==> config.mk <==
export PLATFORM = ihp-sg13g2
export DESIGN_NAME = pc_gen_flat
export DESIGN_NICKNAME = d
export VERILOG_FILES = /design/src/rtl/pc_gen_if.sv /design/src/rtl/pc_gen.sv /design/src/flat_wrapper.sv
export SDC_FILE = /design/constraint.sdc
export NUM_CORES = 1
export LEC_CHECK = 0
export BUFFER_PORTS_ARGS = -buffer_cell sg13g2_buf_2
export CORE_MARGIN = 25
export CORE_UTILIZATION = 28
export CTS_CLUSTER_SIZE = 6
export DETAILED_ROUTE_END_ITERATION = 8
export GPL_TIMING_DRIVEN = 0
export PLACE_DENSITY = 0.58
export SLEW_MARGIN = 20
export SYNTH_ARGS = -nofsm -noshare
export SYNTH_HDL_FRONTEND = slang
export SYNTH_SLANG_ARGS = --single-unit
export TNS_END_PERCENT = 100
==> constraint.sdc <==
create_clock -name clk -period 1.4 [get_ports clk]
set_input_delay 0.07 -clock clk [delete_from_list [all_inputs] [get_ports clk]]
set_output_delay 0.07 -clock clk [all_outputs]
set_load 0.005 [all_outputs]
==> src/rtl/pc_gen_if.sv <==
// Pipeline-side bundle for the fetch-PC generator: redirect requests in,
// fetch PC, RAS prediction and flush controls out.
interface pc_gen_if #(
    parameter int unsigned ADDR_W = 32,
    parameter int unsigned CNT_W  = 16
);
    logic              stall;
    logic              id_br_taken;
    logic [ADDR_W-1:0] id_br_target;
    logic              id_call;
    logic [ADDR_W-1:0] id_link;
    logic              id_ret;
    logic              ex_mispredict;
    logic [ADDR_W-1:0] ex_target;
    logic              mem_ex;
    logic              mem_eret;
    logic [ADDR_W-1:0] epc;

    logic [ADDR_W-1:0] pc;
    logic [ADDR_W-1:0] npc;
    logic [ADDR_W-1:0] ras_pred;
    logic              ras_hit;
    logic              if_flush;
    logic              id_flush;
    logic              ex_flush;
    logic              mem_flush;
    logic              pc_redirect;
    logic              ras_empty;
    logic              ras_full;
    logic [CNT_W-1:0]  mispredict_cnt;

    modport slave (
        input  stall, id_br_taken, id_br_target, id_call, id_link, id_ret,
               ex_mispredict, ex_target, mem_ex, mem_eret, epc,
        output pc, npc, ras_pred, ras_hit, if_flush, id_flush, ex_flush,
               mem_flush, pc_redirect, ras_empty, ras_full, mispredict_cnt
    );

    modport master (
        output stall, id_br_taken, id_br_target, id_call, id_link, id_ret,
               ex_mispredict, ex_target, mem_ex, mem_eret, epc,
        input  pc, npc, ras_pred, ras_hit, if_flush, id_flush, ex_flush,
               mem_flush, pc_redirect, ras_empty, ras_full, mispredict_cnt
    );
endinterface

==> src/rtl/pc_gen.sv <==
// Registered fetch-PC generator with prioritised redirects, circular
// return-address stack, stage flushes and a saturating mispredict counter.
module pc_gen #(
    parameter int unsigned       ADDR_W    = 32,
    parameter logic [ADDR_W-1:0] RESET_PC  = 32'hBFC0_0000,
    parameter logic [ADDR_W-1:0] EX_VECTOR = 32'hBFC0_0380,
    parameter int unsigned       ERET_OFS  = 4,
    parameter int unsigned       RAS_DEPTH = 4,
    parameter int unsigned       CNT_W     = 16
) (
    input  logic      clk,
    input  logic      resetn,
    pc_gen_if.slave   pcif
);
    localparam int unsigned PTR_W = (RAS_DEPTH > 1) ? $clog2(RAS_DEPTH) : 1;
    localparam logic [PTR_W:0] RAS_FULL_CNT = (PTR_W+1)'(RAS_DEPTH);

    typedef enum logic [2:0] {
        SEL_EXC,
        SEL_ERET,
        SEL_MISP,
        SEL_RAS,
        SEL_BR,
        SEL_SEQ
    } npc_sel_e;

    logic [ADDR_W-1:0] r_pc;
    logic [ADDR_W-1:0] r_ras [RAS_DEPTH];
    logic [PTR_W-1:0]  r_ptr;
    logic [PTR_W:0]    r_rcnt;
    logic [CNT_W-1:0]  r_mcnt;

    npc_sel_e          w_sel;
    logic [ADDR_W-1:0] w_npc;
    logic [ADDR_W-1:0] w_pc_seq;
    logic [ADDR_W-1:0] w_ras_top;
    logic [PTR_W-1:0]  w_ptr_top;
    logic [PTR_W-1:0]  w_ras_waddr;
    logic              w_ras_empty;
    logic              w_ras_full;
    logic              w_ras_ok;
    logic              w_ras_we;
    logic              w_pop_hit;
    logic              w_hard_redir;
    logic              w_pc_en;

    always_comb begin
        w_pc_seq     = r_pc + ADDR_W'(4);
        w_ptr_top    = r_ptr - PTR_W'(1);
        w_ras_top    = r_ras[w_ptr_top];
        w_ras_empty  = (r_rcnt == '0);
        w_ras_full   = (r_rcnt == RAS_FULL_CNT);
        w_pop_hit    = pcif.id_ret && !w_ras_empty;
        w_hard_redir = pcif.mem_ex || pcif.mem_eret || pcif.ex_mispredict;
        w_pc_en      = !pcif.stall || w_hard_redir;
        w_ras_ok     = !pcif.stall && !w_hard_redir;
        w_ras_we     = w_ras_ok && pcif.id_call;
        // call+ret in one cycle replaces the top entry instead of pushing
        w_ras_waddr  = w_pop_hit ? w_ptr_top : r_ptr;

        w_sel = SEL_SEQ;
        if (pcif.mem_ex)             w_sel = SEL_EXC;
        else if (pcif.mem_eret)      w_sel = SEL_ERET;
        else if (pcif.ex_mispredict) w_sel = SEL_MISP;
        else if (w_pop_hit)          w_sel = SEL_RAS;
        else if (pcif.id_br_taken)   w_sel = SEL_BR;

        case (w_sel)
            SEL_EXC:  w_npc = EX_VECTOR;
            SEL_ERET: w_npc = pcif.epc + ADDR_W'(ERET_OFS);
            SEL_MISP: w_npc = pcif.ex_target;
            SEL_RAS:  w_npc = w_ras_top;
            SEL_BR:   w_npc = pcif.id_br_target;
            default:  w_npc = w_pc_seq;
        endcase
    end

    always_comb begin
        pcif.pc             = r_pc;
        pcif.npc            = w_npc;
        pcif.ras_pred       = w_ras_top;
        pcif.ras_hit        = (w_sel == SEL_RAS);
        pcif.pc_redirect    = (w_sel != SEL_SEQ);
        pcif.if_flush       = w_hard_redir;
        pcif.id_flush       = w_hard_redir;
        pcif.ex_flush       = pcif.mem_ex || pcif.mem_eret;
        pcif.mem_flush      = pcif.mem_ex || pcif.mem_eret;
        pcif.ras_empty      = w_ras_empty;
        pcif.ras_full       = w_ras_full;
        pcif.mispredict_cnt = r_mcnt;
    end

    always_ff @(posedge clk) begin
        if (w_ras_we) begin
            r_ras[w_ras_waddr] <= pcif.id_link;
        end
    end

    always_ff @(posedge clk) begin
        if (!resetn) begin
            r_pc   <= RESET_PC;
            r_ptr  <= '0;
            r_rcnt <= '0;
            r_mcnt <= '0;
        end else begin
            if (w_pc_en) begin
                r_pc <= w_npc;
            end
            if (pcif.ex_mispredict && (r_mcnt != '1)) begin
                r_mcnt <= r_mcnt + CNT_W'(1);
            end
            if (pcif.mem_ex || pcif.mem_eret) begin
                r_rcnt <= '0;
            end else if (w_ras_ok) begin
                if (pcif.id_call && !w_pop_hit) begin
                    r_ptr <= r_ptr + PTR_W'(1);
                    if (!w_ras_full) begin
                        r_rcnt <= r_rcnt + (PTR_W+1)'(1);
                    end
                end else if (w_pop_hit && !pcif.id_call) begin
                    r_ptr  <= w_ptr_top;
                    r_rcnt <= r_rcnt - (PTR_W+1)'(1);
                end
            end
        end
    end
endmodule

==> src/flat_wrapper.sv <==
// flat-port wrapper written by rule: the top's interface ports become plain ports
module pc_gen_flat 
#(
    parameter int unsigned       ADDR_W    = 32,
    parameter logic [ADDR_W-1:0] RESET_PC  = 32'hBFC0_0000,
    parameter logic [ADDR_W-1:0] EX_VECTOR = 32'hBFC0_0380,
    parameter int unsigned       ERET_OFS  = 4,
    parameter int unsigned       RAS_DEPTH = 4,
    parameter int unsigned       CNT_W     = 16
)
  (clk, resetn, pcif_stall, pcif_id_br_taken, pcif_id_br_target, pcif_id_call, pcif_id_link, pcif_id_ret, pcif_ex_mispredict, pcif_ex_target, pcif_mem_ex, pcif_mem_eret, pcif_epc, pcif_pc, pcif_npc, pcif_ras_pred, pcif_ras_hit, pcif_if_flush, pcif_id_flush, pcif_ex_flush, pcif_mem_flush, pcif_pc_redirect, pcif_ras_empty, pcif_ras_full, pcif_mispredict_cnt);
  pc_gen_if #(.ADDR_W(ADDR_W), .CNT_W(CNT_W)) pcif_i ();
  input  logic clk;
  input  logic resetn;
  input wire logic [$bits(pcif_i.stall)-1:0] pcif_stall;
  input wire logic [$bits(pcif_i.id_br_taken)-1:0] pcif_id_br_taken;
  input wire logic [$bits(pcif_i.id_br_target)-1:0] pcif_id_br_target;
  input wire logic [$bits(pcif_i.id_call)-1:0] pcif_id_call;
  input wire logic [$bits(pcif_i.id_link)-1:0] pcif_id_link;
  input wire logic [$bits(pcif_i.id_ret)-1:0] pcif_id_ret;
  input wire logic [$bits(pcif_i.ex_mispredict)-1:0] pcif_ex_mispredict;
  input wire logic [$bits(pcif_i.ex_target)-1:0] pcif_ex_target;
  input wire logic [$bits(pcif_i.mem_ex)-1:0] pcif_mem_ex;
  input wire logic [$bits(pcif_i.mem_eret)-1:0] pcif_mem_eret;
  input wire logic [$bits(pcif_i.epc)-1:0] pcif_epc;
  output wire logic [$bits(pcif_i.pc)-1:0] pcif_pc;
  output wire logic [$bits(pcif_i.npc)-1:0] pcif_npc;
  output wire logic [$bits(pcif_i.ras_pred)-1:0] pcif_ras_pred;
  output wire logic [$bits(pcif_i.ras_hit)-1:0] pcif_ras_hit;
  output wire logic [$bits(pcif_i.if_flush)-1:0] pcif_if_flush;
  output wire logic [$bits(pcif_i.id_flush)-1:0] pcif_id_flush;
  output wire logic [$bits(pcif_i.ex_flush)-1:0] pcif_ex_flush;
  output wire logic [$bits(pcif_i.mem_flush)-1:0] pcif_mem_flush;
  output wire logic [$bits(pcif_i.pc_redirect)-1:0] pcif_pc_redirect;
  output wire logic [$bits(pcif_i.ras_empty)-1:0] pcif_ras_empty;
  output wire logic [$bits(pcif_i.ras_full)-1:0] pcif_ras_full;
  output wire logic [$bits(pcif_i.mispredict_cnt)-1:0] pcif_mispredict_cnt;
  assign pcif_i.stall = pcif_stall;
  assign pcif_i.id_br_taken = pcif_id_br_taken;
  assign pcif_i.id_br_target = pcif_id_br_target;
  assign pcif_i.id_call = pcif_id_call;
  assign pcif_i.id_link = pcif_id_link;
  assign pcif_i.id_ret = pcif_id_ret;
  assign pcif_i.ex_mispredict = pcif_ex_mispredict;
  assign pcif_i.ex_target = pcif_ex_target;
  assign pcif_i.mem_ex = pcif_mem_ex;
  assign pcif_i.mem_eret = pcif_mem_eret;
  assign pcif_i.epc = pcif_epc;
  assign pcif_pc = pcif_i.pc;
  assign pcif_npc = pcif_i.npc;
  assign pcif_ras_pred = pcif_i.ras_pred;
  assign pcif_ras_hit = pcif_i.ras_hit;
  assign pcif_if_flush = pcif_i.if_flush;
  assign pcif_id_flush = pcif_i.id_flush;
  assign pcif_ex_flush = pcif_i.ex_flush;
  assign pcif_mem_flush = pcif_i.mem_flush;
  assign pcif_pc_redirect = pcif_i.pc_redirect;
  assign pcif_ras_empty = pcif_i.ras_empty;
  assign pcif_ras_full = pcif_i.ras_full;
  assign pcif_mispredict_cnt = pcif_i.mispredict_cnt;
  pc_gen #(.ADDR_W(ADDR_W), .RESET_PC(RESET_PC), .EX_VECTOR(EX_VECTOR), .ERET_OFS(ERET_OFS), .RAS_DEPTH(RAS_DEPTH), .CNT_W(CNT_W)) u_core (.clk(clk), .resetn(resetn), .pcif(pcif_i));
endmodule
==> impl_metrics.toml, run 1 <==
[finish]
layout-area-overhead-vs-synth_pct = 59.4
layout_commonest_cell = "buf_2"
n_antenna_cell = 0
layout_common_cells = "buf_2 (301), tiehi (181), buf_1 (169)"
final_area_um2 = 30100
instances_no_fill = 1785
drive_above_1_share_pct = 32.4
nFillCells = 3866
final_nets = 1913

[grt]
antenna_found_initial = 0
grt_start_max_net_pins = 17
grt_pass1_vias = 10621
grt_remaining_overflow = 0
grt_util_all_layers_pct = 9.02
grt_pass1_wl_mm = 94.2

[route]
ant_nets = 0
drtPass1Iterations = 5
num_vias = 10550
drc = 0
viasPerCell = 5.91
post_drt_wl_per_cell_um = 38.5
drtIter0Drc = 907
totalWireLength_mm = 68.7

[die]
die_h_um = 310
nWellTaps = 0
start_util_pct = 28.3
dieArea_um2 = 95900
die_x_um = 310
core-area_um2 = 66600
io_pins = 257
rows = 68

[timing]
finClkSkew_ps = 10.4
final-setup-viol-count = 209
report.final.slew_viol_count = 0
tns_ps = -40850
worstMarginPinSlew_ps = 339
max_freq_ghz = 0.515
min_period_over_period_pct = 139
period_needed_ps = 1940
hold_viol = 0
max-slew-margin-rel_pct = 86.5
grt_setup_unrepaired = "yes"
drv_fanout = 1
fin_ws_ps = -543

[synth]
synthCells = 978
seq_area_frac_synth_pct = 47.0
yosys.cell_types.count = 38
synthTopCellsByArea = "dfrbpq_1 (47%), mux2_1 (16%), mux4_1 (6.5%)"
synth_top_area_share_pct = 47.0
avgSynthCellArea_um2 = 19.3
ys_ff_latch = 181
synthesis.area_um2 = 18900
yosys.area.top_type = "dfrbpq_1"
synth.yosys.warnings = 1

[setup_path]
path_delay_family = "simple AND/OR/NAND/NOR gates"
critPathBufInv = 4
cpMostUsedCell = "buf_8"
path_cells = "and2_1 -> mux2_1 -> buf_8 -> nand4_1 -> buf_4 -> buf_8 -> or4_1 -> o21ai_1 -> nand3b_1 -> nand2b_1 -> buf_2"
path_class = "reg -> out"
slowest_delay_ps = 190
worst_setup_path_end_kind = "output port"
cp-start-kind = "flop"
required_ps = 1330
arrival_ps = 1870
critPathMaxFanout = 6
cpMaxStageDelayCell = "dfrbpq_2"
rrSetupSlack_ps = -540

[placement]
dp_cells = 1469
placed_area_um2 = 22900
gp_congestion = 0.592
dp_hpwl_mm = 52.9
io_buffers = 251

[min_path]
min_path_type = "in -> reg"

[run_status]
outcome = "finished, violations left"
violations = "fanout limit, setup timing"

[clock_tree]
clock_latency_ps = 380
clockBufferDepth = 3
numCtsBuffers = 49
cts_tree = "built"
cts-root-buf = "buf_8"
clkSinkCount = 181
clk_pin_slew_ps = 30
htreeDepth = 5

[pwr]
p_leak_uw = 2.56
vdd_ir_drop_max_mv = 10.1
power_density_nw_per_um2 = 477

[flow_run]
drv_cap = 0
==> flip-flops by register name, indices dropped and copies added (netlist names) <==
name / cells
u_core.r_ras: 128
u_core.pcif.mispredict_cnt: 16
u_core.r_rcnt: 3
u_core.r_ptr: 2
u_core.pcif.pc: 32
==> timing repair <==
item	CTS	global route
pin swaps	90	66
hold buffers	38	1
gates resized for setup	327	97
setup buffers	197	68
endpoints found under the hold margin	134	1
setup endpoints to repair	242	235
==> worst min-delay path: stages <==
cell	delay (ps)
buf_2	50
a221oi_1	90
and2_1	70
a22oi_1	80
==> synthesized netlist by cell type <==
library cell	n
dfrbpq_1	181
mux2_1	165
nand2_1	64
nor2_1	64
a21oi_1	53
and2_1	46
buf_1	46
inv_1	34
mux4_1	32
o21ai_1	32
nand3_1	25
xnor2_1	25
a221oi_1	23
buf_2	21
nor3_1	18
xor2_1	18
a21o_1	17
nand4_1	17
a22oi_1	15
nand2b_1	10
and3_1	9
and4_1	9
nor2b_1	7
nor4_1	7
or3_1	7
buf_8	6
nand3b_1	5
nor2_2	5
nor4_2	3
or4_1	3
buf_4	2
nor3_2	2
or2_1	2
a21oi_2	1
inv_2	1
inv_4	1
nor2b_2	1
tiehi	1
==> path summary, 6_finish.rpt <==
check | from | end | cells past startpoint
setup / recovery | u_core.pcif.pc[3] | pcif_npc[27] | 11
hold / removal | pcif_id_br_target[24] | u_core.pcif.pc[24] | 4
setup reg to reg | u_core.pcif.pc[3] | u_core.pcif.pc[20] | 17
hold reg to reg | u_core.r_ras[2][18] | u_core.r_ras[2][18] | 1
==> layer usage <==
metal   wire length [um]  vias to the layer above  GRT usage (%)
Metal2             36400                     5042           22.6
Metal5                66                        -              0
Metal4              2920                        6          0.276
Metal3             29300                      396           14.0
Metal1                 -                     5106              -
==> cells by family after synthesis <==
logic type	count (synthesis)	share of synthesized area, %
flip-flops	181	47.0
multiplexers	197	22.3
other	1	0.0384
XOR/XNOR	43	3.31
AO/OA/AOI/OAI	141	7.93
AND/OR/NAND/NOR	304	14.7
buffers and inverters	111	4.76
==> where the power goes <==
group / switching (uW) / total, uW / internal, uW
combinational: 759 / 1590 / 832
sequential: 139 / 7540 / 7400
clock: 1810 / 5230 / 3420
total: 2700 / 14400 / 11600
==> final cells by class <==
type	instances	area, um2	share of cell area, %
Timing Repair Buffer	580	7520	25.0
Tie cell	181	1310	4.36
Inverter	36	207	0.687
Sequential cell	181	8910	29.6
Buffer	62	1200	3.97
Clock buffer	49	1500	5.00
Clock inverter	11	59.9	0.199
Multi-Input combinational cell	685	9390	31.2
==> stage by stage <==
| stage | power [uW] | util, % | setup WS [ps] | hold WS, ps |
|---|---|---|---|---|
| after detailed placement | 8790 | 34.4 | -1260 | 289 |
| after global placement | 8740 | 33.8 | -634 | 286 |
| after CTS | 14300 | 43.6 | -542 | 2.49 |
| after global routing | 14800 | 45.2 | -672 | 32.4 |
| final | 14400 | 45.2 | -543 | 52.5 |
| after floorplan | 8180 | - | -91.2 | 199 |
Power figures use the tool's default switching activity.
==> run 2, diff against run 1 <==
- ABC_AREA: not set -> 1
- CORE_ASPECT_RATIO: not set -> 0.9
- PLACE_DENSITY: 0.58 -> 0.59
==> run 2 against run 1 <==
Effect of this change: the run still ends with fanout limit, setup timing unresolved; clock-buffer cell count unchanged; combinational power down 3%; non-clock buffer count down 40; synthesized area down 7.0%; register-to-register slack worse by 220 ps; utilization up 0.99 points; routed wire length down 6.5%.
==> impl_metrics.toml, run 2 <==
[die]
rows = 62
dieArea_um2 = 90300
core-area_um2 = 61800
io_pins = 257
start_util_pct = 28.4
die_h_um = 288
die_x_um = 314
nWellTaps = 0

[grt]
grt_util_all_layers_pct = 8.73
grt_pass1_vias = 10955
grt_pass1_wl_mm = 86.7
antenna_found_initial = 0
grt_remaining_overflow = 0
grt_start_max_net_pins = 17

[min_path]
min_path_cells = 3
min_from = "resetn"
min_path_type = "in -> reg"
min_to = "u_core.r_ptr[1]"

[setup_path]
critPathBufInv = 9
slowest_delay_ps = 220
arrival_ps = 2340
cpMaxStageDelayCell = "buf_1"
r2r_end = "u_core.pcif.pc[21]"
critPathMaxFanout = 8
rrSetupSlack_ps = -760
cp-start-kind = "primary input"
path_delay_family = "simple AND/OR/NAND/NOR gates"
worstRegToRegCells = 20
required_ps = 1330
path_class = "in -> out"
r2r-start = "u_core.pcif.pc[2]"
worst_setup_path_end_kind = "output port"
path_cells = "buf_16 -> inv_8 -> buf_16 -> buf_1 -> nand3_1 -> nand2_2 -> nand2_2 -> nor3_2 -> nand4_1 -> buf_4 -> nor3_2 -> nand4_1 -> buf_2 -> nor3_2 -> buf_2 -> nand2b_1 -> or2_1 -> or2_1 -> nand3_1 -> nand4_1 -> buf_4 -> buf_8"

[clock_tree]
clkSinkCount = 181
clockBufferDepth = 3
numCtsBuffers = 49
htreeDepth = 5
cts_tree = "built"
cts-root-buf = "buf_8"
clk_pin_slew_ps = 30
clock_latency_ps = 390

[timing]
hold_viol = 0
max-slew-margin-rel_pct = 84.0
report.final.slew_viol_count = 0
fin_ws_ps = -1010
drv_fanout = 1
worstMarginPinSlew_ps = 402
final-setup-viol-count = 233
finClkSkew_ps = 27.2
min_period_over_period_pct = 172
max_freq_ghz = 0.414
period_needed_ps = 2410
grt_setup_unrepaired = "yes"

[pwr]
p_leak_uw = 2.32
vdd_ir_drop_max_mv = 30.8
power_density_nw_per_um2 = 502
finalPower_uw = 14300

[placement]
dp_hpwl_mm = 49.3
gp_congestion = 0.604
io_buffers = 253

[run_status]
violations = "fanout limit, setup timing"
outcome = "finished, violations left"

[synth]
dominantRegCellSynth = "dfrbpq_1"
synth_top_area_share_pct = 50.5
synthCells = 1222
seq_area_frac_synth_pct = 50.5
yosys.cell_types.count = 31
ys_ff_latch = 181
synthTopCellsByArea = "dfrbpq_1 (50%), nand2_1 (11%), o21ai_1 (11%)"
synthesis.area_um2 = 17600
yosys.area.top_type = "dfrbpq_1"
synth_most_common_cell = "nand2_1"
avgSynthCellArea_um2 = 14.4
synth.yosys.warnings = 1
synth_common_cells = "nand2_1 (275), o21ai_1 (217), dfrbpq_1 (181)"

[flow_run]
drv_cap = 0

[route]
num_vias = 11155
drtPass1Iterations = 4
totalWireLength_mm = 64.2
ant_nets = 0
viasPerCell = 5.62
drtIter0Drc = 700
post_drt_wl_per_cell_um = 32.4
drc = 0

[finish]
final_nets = 2112
layout_common_cells = "buf_2 (286), nand2_1 (230), o21ai_1 (217)"
largest_reg_flops = 128
layout-area-overhead-vs-synth_pct = 62.3
largest-register = "u_core.r_ras"
layout_commonest_cell = "buf_2"
drive_above_1_share_pct = 32.8
final_util_pct = 46.2
n_antenna_cell = 0
==> run 2: changes by cell type after synthesis, moves of 18 or more <==
| cell | delta |
|---|---|
| xnor2_1 | -21 |
| a22oi_1 | +29 |
| and2_1 | -46 |
| mux4_1 | -32 |
| nand2b_1 | +33 |
| buf_1 | +28 |
| a21oi_1 | -25 |
| buf_2 | -18 |
| nand2_1 | +211 |
| o21ai_1 | +185 |
| mux2_1 | -164 |
| inv_1 | +57 |
| nor2_1 | +45 |
==> run 2: where the power goes <==
group          switching, uW  total, uW  internal, uW
clock network           1800       5220          3420
registers                128       7550          7420
logic                    777       1540           764
total                   2700      14300         11600
==> run 2: how the worst max path moves through the flow <==
stage,start,endpoint,slack [ps],depth (start not counted)
2_1_floorplan,pcif_mem_ex,u_core.pcif.pc[29],-590,19
3_3_place_gp,pcif_mem_eret,u_core.pcif.pc[29],-1100,18
3_5_place_dp,pcif_mem_eret,u_core.pcif.pc[2],-1860,21
4_1_cts,u_core.pcif.pc[5],pcif_npc[31],-1070,17
5_1_grt,u_core.pcif.pc[5],pcif_npc[21],-1200,17
6_report,pcif_mem_ex,pcif_npc[21],-1010,22
==> run 2: timing repair <==
item | 4_1_cts | 5_1_grt
endpoints found under the hold margin | 132 | 0
hold buffers | 36 | 0
gates resized for setup | 259 | 267
setup buffers | 114 | 96
pin swaps | 42 | 82
endpoints found under the setup margin | 245 | 232
==> run 2: area by class of cell <==
cell class,instances,area (um2)
buffer,76,1530
clock buffer,49,1500
clock inverter,11,59.9
fill,3628,33200
inverter,93,633
multi-input combinational,867,8030
sequential,181,8890
tie,181,1310
timing repair buffer,526,6560
==> run 2: cells by family (layout without fill, tap and decap cells) <==
| kind of cell | Yosys count | in the layout | share of synthesized area (%) |
|---|---|---|---|
| AO/OA/AOI/OAI | 318 | 318 | 17.6 |
| buffers and inverters | 173 | 755 | 6.70 |
| other | 1 | 181 | 0.0413 |
| AND/OR/NAND/NOR | 542 | 542 | 24.6 |
| multiplexers | 1 | 1 | 0.103 |
| XOR/XNOR | 6 | 6 | 0.496 |
| flip-flops | 181 | 181 | 50.5 |
==> run 2: per-layer routing <==
metal | routed length, um | vias to the layer above | track usage, %
Metal1 | - | 5567 | -
Metal2 | 31300 | 5201 | 20.3
Metal5 | 56 | - | 0
Metal4 | 3150 | 11 | 0.291
Metal3 | 29700 | 376 | 14.9
==> run 2: stage by stage <==
stage | setup slack [ps] | cells | setup TNS [ps] | hold slack [ps] | instance area, um2
final | -1010 | 1984 | -60270 | 13.6 | 28500
after global routing | -1200 | 1984 | -80480 | 9.21 | 28500
after CTS | -1070 | 1931 | -60430 | 4.48 | 26300
after detailed placement | -1860 | 1727 | -210220 | 279 | 21800
after global placement | -1100 | 1655 | -127570 | 277 | 21300
after floorplan | -591 | 1402 | -12860 | 213 | 19000
==> run 2: worst min-delay path, cell delays in order <==
cell and delay (ps):
buf_1 160, o21ai_1 70, a21oi_1 40
